File: config.mk
export PLATFORM = asap7
export DESIGN_NAME = stim_pulse_seq
export DESIGN_NICKNAME = d
export VERILOG_FILES = /design/src/rtl/stim_pkg.sv /design/src/rtl/stim_phase_counter.sv /design/src/rtl/stim_pulse_seq.sv
export SDC_FILE = /design/constraint.sdc
export NUM_CORES = 1
export LEC_CHECK = 0
export BUFFER_PORTS_ARGS = -buffer_cell BUFx2_ASAP7_75t_R
export CAP_MARGIN = 20
export CELL_PAD_IN_SITES_DETAIL_PLACEMENT = 0
export CELL_PAD_IN_SITES_GLOBAL_PLACEMENT = 1
export CORE_MARGIN = 2.5
export CORE_UTILIZATION = 38
export CORNER = BC
export DETAILED_ROUTE_END_ITERATION = 10
export PLACE_DENSITY_LB_ADDON = 0.25
export SYNTH_ARGS = -nofsm -noshare
export SYNTH_HDL_FRONTEND = slang
export SYNTH_SLANG_ARGS = --single-unit
File: constraint.sdc
# times in ps, capacitances in fF
create_clock -name clk -period 320 [get_ports clk]
set_clock_uncertainty 20 [all_clocks]
set_input_delay 48 -clock clk [delete_from_list [all_inputs] [get_ports clk]]
set_output_delay 48 -clock clk [all_outputs]
set_load 10 [all_outputs]
File: src/rtl/stim_pkg.sv
// rtl/stim_pkg.sv - shared types and constants for the biphasic pulse sequencer
//
// Contents:
//   stim_state_t       sequencer state encoding (IDLE=0, PH1=1, GAP=2, PH2=3)
//   OVERRUN_CNT_W      width of the dropped-tick counter
//   POL_CATHODIC_FIRST polarity value that puts phase 1 on drive_n
package stim_pkg;

    typedef enum logic [1:0] {
        IDLE = 2'd0,
        PH1  = 2'd1,
        GAP  = 2'd2,
        PH2  = 2'd3
    } stim_state_t;

    localparam int   OVERRUN_CNT_W      = 16;
    localparam logic POL_CATHODIC_FIRST = 1'b0;

endpackage

File: src/rtl/stim_phase_counter.sv
// rtl/stim_phase_counter.sv - loadable down-counter timing one sequencer phase
//
// Ports:
//   clk, rst   clock, synchronous active-high reset
//   load       load value into the counter this edge (wins over counting)
//   value      length-1 of the phase being entered
//   zero       count has reached 0 (last cycle of the current phase)
module stim_phase_counter
    import stim_pkg::*;
#(
    parameter int WIDTH = 16
) (
    input  logic             clk,
    input  logic             rst,
    input  logic             load,
    input  logic [WIDTH-1:0] value,
    output logic             zero
);

    logic [WIDTH-1:0] count;

    // Holds at 0 once expired so an idle sequencer sees a stable zero flag.
    always_ff @(posedge clk) begin
        if (rst) begin
            count <= '0;
        end else if (load) begin
            count <= value;
        end else if (count != '0) begin
            count <= count - WIDTH'(1);
        end
    end

    assign zero = (count == '0);

endmodule

File: src/rtl/stim_pulse_seq.sv
// rtl/stim_pulse_seq.sv - biphasic charge-balanced stimulation pulse sequencer
//
// Each accepted tick runs PH1 -> GAP -> PH2 using lengths captured at the tick;
// zero-length phases are skipped without costing a cycle.
//
// Ports:
//   clk, rst                     clock, synchronous active-high reset
//   enable                       accept new ticks when high
//   tick                         single-cycle pulse start request
//   polarity                     0: phase 1 on drive_n, 1: phase 1 on drive_p
//   phase1_len/gap_len/phase2_len  phase durations in cycles
//   drive_p, drive_n             registered electrode switch enables
//   busy                         sequencer not idle
//   done                         one-cycle pulse in the first idle cycle after a pulse
//   overrun                      one-cycle pulse when a tick is dropped
//   overrun_cnt                  saturating dropped-tick count
//
// Build option: STIM_SEQ_OVERRUN_CNT_EN implements overrun_cnt; otherwise it is 0.
module stim_pulse_seq
    import stim_pkg::*;
#(
    parameter int WIDTH = 16
) (
    input  logic                     clk,
    input  logic                     rst,
    input  logic                     enable,
    input  logic                     tick,
    input  logic                     polarity,
    input  logic [WIDTH-1:0]         phase1_len,
    input  logic [WIDTH-1:0]         gap_len,
    input  logic [WIDTH-1:0]         phase2_len,
    output logic                     drive_p,
    output logic                     drive_n,
    output logic                     busy,
    output logic                     done,
    output logic                     overrun,
    output logic [OVERRUN_CNT_W-1:0] overrun_cnt
);

    stim_state_t      state;
    stim_state_t      state_nxt;

    // Phase-1 length is only needed at entry, where it comes straight from
    // the input; the counter then carries it, so no shadow copy is kept.
    logic             sh_pol;
    logic [WIDTH-1:0] sh_gap;
    logic [WIDTH-1:0] sh_ph2;

    logic             accept;
    logic             pol_sel;
    logic [WIDTH-1:0] gap_sel;
    logic [WIDTH-1:0] ph2_sel;
    logic             cnt_load;
    logic [WIDTH-1:0] cnt_value;
    logic             cnt_zero;
    logic             done_nxt;

    stim_phase_counter #(.WIDTH(WIDTH)) u_phase_counter (
        .clk   (clk),
        .rst   (rst),
        .load  (cnt_load),
        .value (cnt_value),
        .zero  (cnt_zero)
    );

    always_comb begin
        accept    = (state == IDLE) && tick && enable;
        // On the accepting edge the shadows are not yet written, so decode
        // from the live inputs; afterwards only the shadows are used.
        pol_sel   = accept ? polarity   : sh_pol;
        gap_sel   = accept ? gap_len    : sh_gap;
        ph2_sel   = accept ? phase2_len : sh_ph2;

        state_nxt = state;
        cnt_load  = 1'b0;
        cnt_value = '0;
        done_nxt  = 1'b0;

        case (state)
            IDLE: begin
                if (accept) begin
                    if (phase1_len != '0) begin
                        state_nxt = PH1;
                        cnt_load  = 1'b1;
                        cnt_value = phase1_len - WIDTH'(1);
                    end else if (gap_sel != '0) begin
                        state_nxt = GAP;
                        cnt_load  = 1'b1;
                        cnt_value = gap_sel - WIDTH'(1);
                    end else if (ph2_sel != '0) begin
                        state_nxt = PH2;
                        cnt_load  = 1'b1;
                        cnt_value = ph2_sel - WIDTH'(1);
                    end else begin
                        done_nxt  = 1'b1;
                    end
                end
            end
            PH1: begin
                if (cnt_zero) begin
                    if (gap_sel != '0) begin
                        state_nxt = GAP;
                        cnt_load  = 1'b1;
                        cnt_value = gap_sel - WIDTH'(1);
                    end else if (ph2_sel != '0) begin
                        state_nxt = PH2;
                        cnt_load  = 1'b1;
                        cnt_value = ph2_sel - WIDTH'(1);
                    end else begin
                        state_nxt = IDLE;
                        done_nxt  = 1'b1;
                    end
                end
            end
            GAP: begin
                if (cnt_zero) begin
                    if (ph2_sel != '0) begin
                        state_nxt = PH2;
                        cnt_load  = 1'b1;
                        cnt_value = ph2_sel - WIDTH'(1);
                    end else begin
                        state_nxt = IDLE;
                        done_nxt  = 1'b1;
                    end
                end
            end
            default: begin
                if (cnt_zero) begin
                    state_nxt = IDLE;
                    done_nxt  = 1'b1;
                end
            end
        endcase
    end

    // Drives are decoded from the next state so they line up with it; the
    // two terms are mutually exclusive, so both lines can never be high.
    always_ff @(posedge clk) begin
        if (rst) begin
            state   <= IDLE;
            drive_p <= 1'b0;
            drive_n <= 1'b0;
            done    <= 1'b0;
            overrun <= 1'b0;
            sh_pol  <= 1'b0;
            sh_gap  <= '0;
            sh_ph2  <= '0;
        end else begin
            state   <= state_nxt;
            drive_p <= ((state_nxt == PH1) && (pol_sel != POL_CATHODIC_FIRST)) ||
                       ((state_nxt == PH2) && (pol_sel == POL_CATHODIC_FIRST));
            drive_n <= ((state_nxt == PH1) && (pol_sel == POL_CATHODIC_FIRST)) ||
                       ((state_nxt == PH2) && (pol_sel != POL_CATHODIC_FIRST));
            done    <= done_nxt;
            overrun <= tick && !accept;
            if (accept) begin
                sh_pol <= polarity;
                sh_gap <= gap_len;
                sh_ph2 <= phase2_len;
            end
        end
    end

    assign busy = (state != IDLE);

`ifdef STIM_SEQ_OVERRUN_CNT_EN
    logic [OVERRUN_CNT_W-1:0] ovr_cnt_q;

    always_ff @(posedge clk) begin
        if (rst) begin
            ovr_cnt_q <= '0;
        end else if (tick && !accept && (ovr_cnt_q != '1)) begin
            ovr_cnt_q <= ovr_cnt_q + OVERRUN_CNT_W'(1);
        end
    end

    assign overrun_cnt = ovr_cnt_q;
`else
    assign overrun_cnt = '0;
`endif

endmodule

==> results.md, run 1 <==
- For this design the static power due to leakage is 55.1 nW.
- The slowest stage of the critical path is the DFFHQNx1_ASAP7_75t_R cell.
- The power per cell area is 17,100 nW/um^2.
- The transition time at the pin with the least slew margin is 125 ps.
- The startpoint of the lowest-slack hold path is phase1_len[15].
- The headroom to the max-slew limit is 61.0%.
- VDD sags by at most 4.67 mV.
- The post-detailed-route count of antenna-violating nets is 0.
- In the synthesized netlist the async set-or-reset flop fraction comes to 0%.
- Counting every sink on the clock net gives 55.
- 0 antenna diodes ended up in the layout.
- The maximum clock insertion buffer count is 2.
- Setup repair after global routing left no endpoint under its margin.
- The number of standard-cell rows in the floorplan is 48.
- For this run, design rule violations remaining after detail routing come to 0.
- The number of setup violations in the final report is 0.
- The final count of hold timing violations is 0.
- After clock tree synthesis, the setup repair step added 0 buffers.
- The number of vias after detailed routing is 5,321.
- The worst hold slack is 7.61 ps.
- The final global-route overflow total is 0.
- The maximum operating frequency is 3.26 GHz.
- The mapped netlist covers 67.9 um^2.
- The top cell family by delay on the critical path is simple AND/OR/NAND/NOR gates.
- After clock tree synthesis, the clock-pin slew on the worst setup and hold paths is 25 ps.
- The core region area is 172 um^2.
- The buffer and inverter count on the worst path is 1.
- In the synthesized netlist the dominant register cell turns out to be DFFHQNx1_ASAP7_75t_R.
- The half-perimeter wire length after placement is 1450 um.
- The y dimension of the die is 18.4 um.
- The type of the worst min-delay path is primary input to flip-flop.
- The total length of routed wires is 1710 um.
- The die covers 337 um^2.
- The violation count after the first detailed-routing iteration is 69.
- The most common cell after layout, fill and taps aside is BUFx3_ASAP7_75t_R.
- The number of storage elements in the synthesis netlist is 55.
- Entering global routing, the biggest net connects 28 pins.
- The post-layout utilization of the core is 46.3%.
- The max-slew violation count came to 0.
- The reported max-cap violation count is 0.
- TritonCTS built the clock tree.
- The signal arrival time at the worst endpoint is 326 ps.
- The number of top-level pins is 74.
- The via count of the first global-routing pass came to 5,092.
- Post-CTS repair changed the size of 0 cells.
- For this run, the post-layout net count is 716.
- The congestion estimate from routability-driven global placement came to 0.577.
- The global-route wire length before repair is 2630 um.
- The warning count from the yosys run is 1.
- The post-route netlist has 43.5% of its cells at a drive strength greater than 1.
- The maximum fanout count along the critical path is 12.
- The average routed wire per standard cell is 2.26 um.
- The buffer cell driving the clock tree root is BUFx4_ASAP7_75t_R.
- The final critical-path setup slack is 13.6 ps.
- Dividing the final minimum period by the clock period gives 95.7%.
- Fill cells in the final layout number 926.
- The average instance in the mapped netlist occupies 0.123 um^2.
- The final setup TNS is 0 ps.
- The critical path starts at state[1].
- The portion of the post-synthesis area used by sequential elements is 23.6%.
- The beginning of the worst register-to-register path is state[1].
- The design draws 1.36 mW.
- In the global route stage, overall resource usage came out at 6.05%.
- The clock buffer count from CTS is 5.
- The worst slack at placement is -4.71 ps.
- The post-cts hold buffer count is 0.
- The detailed-routing iteration count for the pre-antenna-repair pass is 4.
- In the layout the commonest cells are BUFx3_ASAP7_75t_R, BUFx2_ASAP7_75t_R, NOR2x1_ASAP7_75t_R, DFFHQNx1_ASAP7_75t_R, NAND2x1_ASAP7_75t_R.
- The path type of the worst setup path is flip-flop to flip-flop.
- The final period demand of the worst path is 306 ps.
- The flow ran to the end, and the final reports show no timing, DRC or antenna violations.
- The delay of the slowest cell on the worst path is 46 ps.
- For this configuration, the core starts out at a cell density of 39.4%.
- At the worst endpoint, the required time is 340 ps.
- The endpoint kind of the worst setup timing path is a flip-flop.
- After technology mapping, the gate count stands at 554.
- The area added between synthesis and finish is 17.4%.
- The number of buffer cells added on primary ports is 57.
- The source-to-sink clock delay at the later pin of the worst-skew pair is 48 ps.
- The worst setup path is launched from a flip-flop.
- The H-tree was split into 2 levels.
- The x dimension of the die is 18.4 um.
- Walking the worst path, the cells encountered are AND4x2 -> BUFx3 -> NAND3x1 -> AO222x2 -> NOR3x2 -> AND3x2 -> AO22x2 -> AND2x2 -> OA211x2.
- The average vias per placed instance is 7.00.
- The count of distinct cell types in the synthesized netlist is 47.
==> cell families after synthesis <==
| kind of cell | synth area share (%) |
|---|---|
| simple gates | 33.2 |
| other cells | 0.0644 |
| flops | 23.6 |
| buf+inv | 7.17 |
| xor+xnor | 9.21 |
| compound gates | 26.8 |
==> layout make-up <==
class | instances | area, um^2 | area share (%)
sequential | 55 | 16.0 | 20.1
multi-input combinational | 433 | 47.0 | 58.9
inverter | 23 | 1.01 | 1.26
tie | 16 | 0.700 | 0.878
clock buffer | 7 | 1.06 | 1.34
clock inverter | 1 | 0.102 | 0.128
timing repair buffer | 129 | 11.0 | 13.8
tap | 96 | 2.80 | 3.51
==> synthesized netlist by cell type (2+ instances only) <==
cell type              n  share of area [%]
AND4x1_ASAP7_75t_R    14                2.1
AOI21x1_ASAP7_75t_R   19                3.3
OA31x2_ASAP7_75t_R     5                1.6
NAND2x1_ASAP7_75t_R   48                6.2
OAI22x1_ASAP7_75t_R    2               0.43
OR4x1_ASAP7_75t_R      6               0.90
AO31x2_ASAP7_75t_R     3                1.0
OA21x2_ASAP7_75t_R    40                6.0
XOR2x2_ASAP7_75t_R     8                1.9
OA211x2_ASAP7_75t_R    3               0.52
AO32x1_ASAP7_75t_R    10                1.7
NOR3x1_ASAP7_75t_R     2               0.47
NOR2x1_ASAP7_75t_R    55                7.1
OAI21x1_ASAP7_75t_R    7                1.2
OR3x1_ASAP7_75t_R     15                1.9
OA22x2_ASAP7_75t_R     4               0.86
OR2x2_ASAP7_75t_R      7               0.90
AO22x1_ASAP7_75t_R    10                1.9
BUFx2_ASAP7_75t_R     29                3.1
INVx1_ASAP7_75t_R     23                1.5
AND3x1_ASAP7_75t_R    30                3.9
OR3x2_ASAP7_75t_R      2               0.30
AOI22x1_ASAP7_75t_R    4               0.86
OR5x1_ASAP7_75t_R      4               0.69
AO21x1_ASAP7_75t_R    42                5.4
OR2x4_ASAP7_75t_R      2               0.34
BUFx6f_ASAP7_75t_R    10                2.1
AND2x2_ASAP7_75t_R    34                4.4
NAND3x1_ASAP7_75t_R    6                1.4
BUFx3_ASAP7_75t_R      2               0.26
AND4x2_ASAP7_75t_R     4               0.69
DFFHQNx1_ASAP7_75t_R  55                 24
XNOR2x2_ASAP7_75t_R   31                7.3
AOI221x1_ASAP7_75t_R   2               0.60
AND5x1_ASAP7_75t_R     4               0.69
==> per-layer routing <==
metal  up-vias  GRT usage (%)  wire length [um]
M1        2148              -                 -
M2        2881           13.0               681
M3         230           12.1               804
M4          62           2.25               145
M5           0           1.95                82
M6           0              0                 0
M7           -              0                 0
==> power breakdown <==
| part | internal, mW | leakage [nW] | switching [mW] |
|---|---|---|---|
| Clock | 0.0896 | 1.01 | 0.0938 |
| Combinational | 0.434 | 45.1 | 0.361 |
| Sequential | 0.337 | 8.96 | 0.0465 |
==> per-stage QoR <==
stage / instances / instance area (um^2)
floorplan: 569 / 68.6
finish: 760 / 79.7
global placement: 751 / 78.5
global route: 760 / 79.7
CTS: 759 / 79.7
detailed placement: 751 / 78.5
==> flip-flops by register name, summed over array words and instances (netlist names) <==
register	cells
sh_gap	16
sh_ph2	16
u_phase_counter.count	16
state	2
done	1
drive_n	1
drive_p	1
overrun	1
sh_pol	1
==> path summary, 6_finish.rpt <==
| check | endpoint | slack [ps] | cells after the start |
|---|---|---|---|
| min | u_phase_counter.count[15] | 8 | 4 |
| min reg2reg | sh_pol | 31 | 2 |
| max reg2reg | u_phase_counter.count[12] | 14 | 9 |
| max | u_phase_counter.count[12] | 14 | 9 |
==> worst register-to-register path, stage by stage (launching register included) <==
cell and delay (ps):
DFFHQNx1_ASAP7_75t_R 46, AND4x2_ASAP7_75t_R 36, BUFx3_ASAP7_75t_R 26, NAND3x1_ASAP7_75t_R 13, AO222x2_ASAP7_75t_R 39, NOR3x2_ASAP7_75t_R 15
AND3x2_ASAP7_75t_R 24, AO22x2_ASAP7_75t_R 28, AND2x2_ASAP7_75t_R 29, OA211x2_ASAP7_75t_R 23
(Power assumes the default switching activity.)
==> inputs of run 2 (changes only) <==
Settings changed: CORE_MARGIN 2.5 to 1.
==> run 2 against run 1 <==
Sequential power is essentially flat. Global-route usage grew 2.5 points. Core utilization shrank 1.7 points. Combinational power is essentially flat. Non-clock buffer count shrank 7. Cell count shrank 0.79%. Via count grew 1.7%. Power shrank 2.3%. Clock power shrank 17%. Fmax shrank 1.5%. Cell area shrank 1.2%. Register-to-register slack lost 5 ps.
==> results.md, run 2 (same netlist as run 1, synthesis figures left out) <==
- The run finished with clean final reports.
- The transition time at the pin with the least slew margin came to 122 ps (-2.43 ps).
- The depth of the worst register-to-register path is 9 (unchanged).
- In this run the clock root is driven by a BUFx4_ASAP7_75t_R.
- The y dimension of the die is 15.4 um (-16%).
- The final period demand of the worst path came to 311 ps (+4.65 ps).
- The endpoint kind of the worst setup timing path is a flip-flop.
- The startpoint identified for the worst register-to-register timing path is state[1].
- The area added between synthesis and finish is 16.0%.
- The max-slew violation count is 0 (unchanged).
- The highest metal layer carrying signal wires in the routed design is M5.
- The number of sinks on the clock net is 55 (unchanged).
- The count of fill cells added during filler insertion is 944 (+1.9%).
- The number of setup violations in the final report is 0 (unchanged).
- The most critical setup path has its endpoint at u_phase_counter.count[1].
- The final count of hold timing violations was 0 (unchanged).
- The number of placed instances, taps included was 747 (-0.53%).
- The half-perimeter wire length after placement is 1330 um (-8.3%).
- The number of top-level pins is 74 (unchanged).
- The H-tree depth reported by CTS is 2 (unchanged).
- Leaving out fill and tap cells, the most frequent cells in the layout are BUFx2_ASAP7_75t_R, BUFx3_ASAP7_75t_R, NOR2x1_ASAP7_75t_R, DFFHQNx1_ASAP7_75t_R, NAND2x1_ASAP7_75t_R.
- The delay of the slowest cell on the worst path is 48 ps (+2 ps).
- The all-layer global routing usage is 8.56% (+2.5 points).
- The violation count after the first detailed-routing iteration is 115 (+67%).
- The end of the worst register-to-register path is u_phase_counter.count[1].
- The core region area came to 176 um^2 (+2.5%).
- In the final layout, the registers with the most flip-flops are sh_gap x16, sh_ph2 x16, u_phase_counter.count x16.
- The post-cts hold buffer count was 0 (unchanged).
- The type of the worst min-delay path is primary input to flip-flop.
- The average vias per placed instance is 7.18 (+2.5%).
- The signal arrival time at the worst endpoint is 338 ps (+12 ps).
- The routed wire length on M3 is 805 um (+0.12%).
- The maximum fanout count along the critical path is 11 (-1).
- The number of buffer cells added on primary ports is 57 (unchanged).
- The post-detailed-route count of antenna-violating nets is 0 (unchanged).
- The number of standard-cell rows in the floorplan is 49 (+2.1%).
- The fraction of final layout cells sized beyond drive strength 1 came to 43.0% (-0.54 points).
- The maximum operating frequency was 3.22 GHz (-1.5%).
- The endpoint required time on the critical path is 347 ps (+7 ps).
- The clock tree from TritonCTS is built.
- The largest net degree at the start of global routing is 28 (unchanged).
- The finished layout cell area came to 78.8 um^2 (-1.2%).
- The average routed wire per standard cell was 2.17 um (-3.9%).
- The M2 wire length is 630 um (-7.5%).
- The starting density of the core is 38.5% (-0.96 points).
- The via count of the first global-routing pass is 5,109 (+0.33%).
- The kind of launch point of the worst setup path is a flip-flop.
- The CTS clock-pin slew for the worst setup and hold paths came to 23 ps (-2 ps).
- The die outline area is 236 um^2 (-30%).
- The clock buffer count from CTS is 5 (unchanged).
- Walking the worst path, the cells encountered are AND4x2 -> BUFx3 -> NAND3x1 -> AO222x2 -> OR3x1 -> AND2x2 -> AO22x1 -> AO21x1 -> AO32x1.
- The flop-to-flop setup slack is 9 ps (-5 ps).
- The maximum clock insertion buffer count is 2 (unchanged).
- The critical path's slowest cell is DFFHQNx1_ASAP7_75t_R.
- The number of vias after detailed routing is 5,410 (+1.7%).
- The source-to-sink clock delay at the later pin of the worst-skew pair was 47 ps (about the same).
- The detailed-routing iteration count for the pre-antenna-repair pass is 3 (-1).
- The reported max-cap violation count is 0 (unchanged).
- The final non-filler cell total is 754 (-0.79%).
- Setup repair after global routing left no endpoint under its margin.
- The total length of routed wires is 1630 um (-4.7%).
- The final period utilization is 97.2% (+1.5 points).
- The path type of the worst setup path is flip-flop to flip-flop.
- The maximum VDD drop is 4.91 mV (+5.2%).
- The total length of routed M4 wires is 135 um (-6.9%).
- The headroom to the max-slew limit is 61.8% (+0.76 points).
- The power per cell area is 16,900 nW/um^2 (-1.1%).
- The static leakage came to 54.2 nW (-1.6%).
- The number of nets at the end of the flow is 709 (-0.98%).
- The x dimension of the die came to 15.4 um (-16%).
- The post-place instance area is 77.9 um^2 (-0.74%).
- The number of remaining DRC errors came to 0 (unchanged).
- The routability-driven placement congestion ratio is 0.542 (-6.1%).
- The startpoint of the most critical setup path is state[1].
- The number of antenna diodes is 0 (unchanged).
- The global-route wire length before repair is 2520 um (-4.3%).
- The final global-route overflow total is 0 (unchanged).
run 2: changes by cell type in the layout (fill, tap and decap cells not counted), sizes merged:
cell / change
BUF: -8
run 2: stage by stage:
stage          TNS, ps  setup WS [ps]  util [%]  power, mW  hold slack (ps)
3_3_place_gp     -24.3          -5.45      44.1       1.18             30.1
5_1_grt              0           2.84      44.6       1.37             1.84
6_report             0           8.98      44.6       1.33             3.48
3_5_place_dp     -42.1          -6.66      44.1       1.19             29.1
2_1_floorplan        0           7.15         -       1.05             26.8
4_1_cts              0           11.0      44.6       1.33             1.43
run 2: where the power goes:
group / total [mW] / internal (mW) / switching [mW]
logic: 0.797 / 0.433 / 0.364
registers: 0.382 / 0.337 / 0.0450
clock network: 0.152 / 0.0618 / 0.0901
run 2: repair_timing:
action,in CTS,in global routing
setup buffers,0,0
setup endpoints to repair,0,2
gates resized for setup,0,1
run 2: critical path: cells and delay by family, from the launching register on:
family                 cells  cell delay (ps)
AO/OA/AOI/OAI              4               99
flip-flops                 1               48
AND/OR/NAND/NOR            4              112
buffers and inverters      1               25
run 2: cell type report:
type | instances | area (um^2) | share of cell area (%)
multi-input combinational | 433 | 47.0 | 59.7
sequential | 55 | 16.0 | 20.4
clock inverter | 1 | 0.102 | 0.130
tap | 98 | 2.86 | 3.63
timing repair buffer | 122 | 10.3 | 13.1
tie | 16 | 0.700 | 0.889
inverter | 23 | 1.01 | 1.28
clock buffer | 6 | 0.744 | 0.944
run 2: how the worst min path moves through the flow:
stage / startpoint / to / slack (ps) / depth (start not counted)
floorplan: sh_pol / sh_pol / 27 / 2
global placement: sh_ph2[15] / sh_ph2[15] / 30 / 2
detailed placement: sh_pol / sh_pol / 29 / 2
CTS: tick / overrun / 1 / 3
global route: tick / overrun / 2 / 3
finish: tick / overrun / 3 / 3
run 2: metal layers:
layer  GRT usage (%)  vias to the layer above
M4              2.61                       53
M3              17.8                      297
M7                 0                        -
M1                 -                     2133
M2              18.7                     2927
M5              2.30                        0
M6                 0                        0
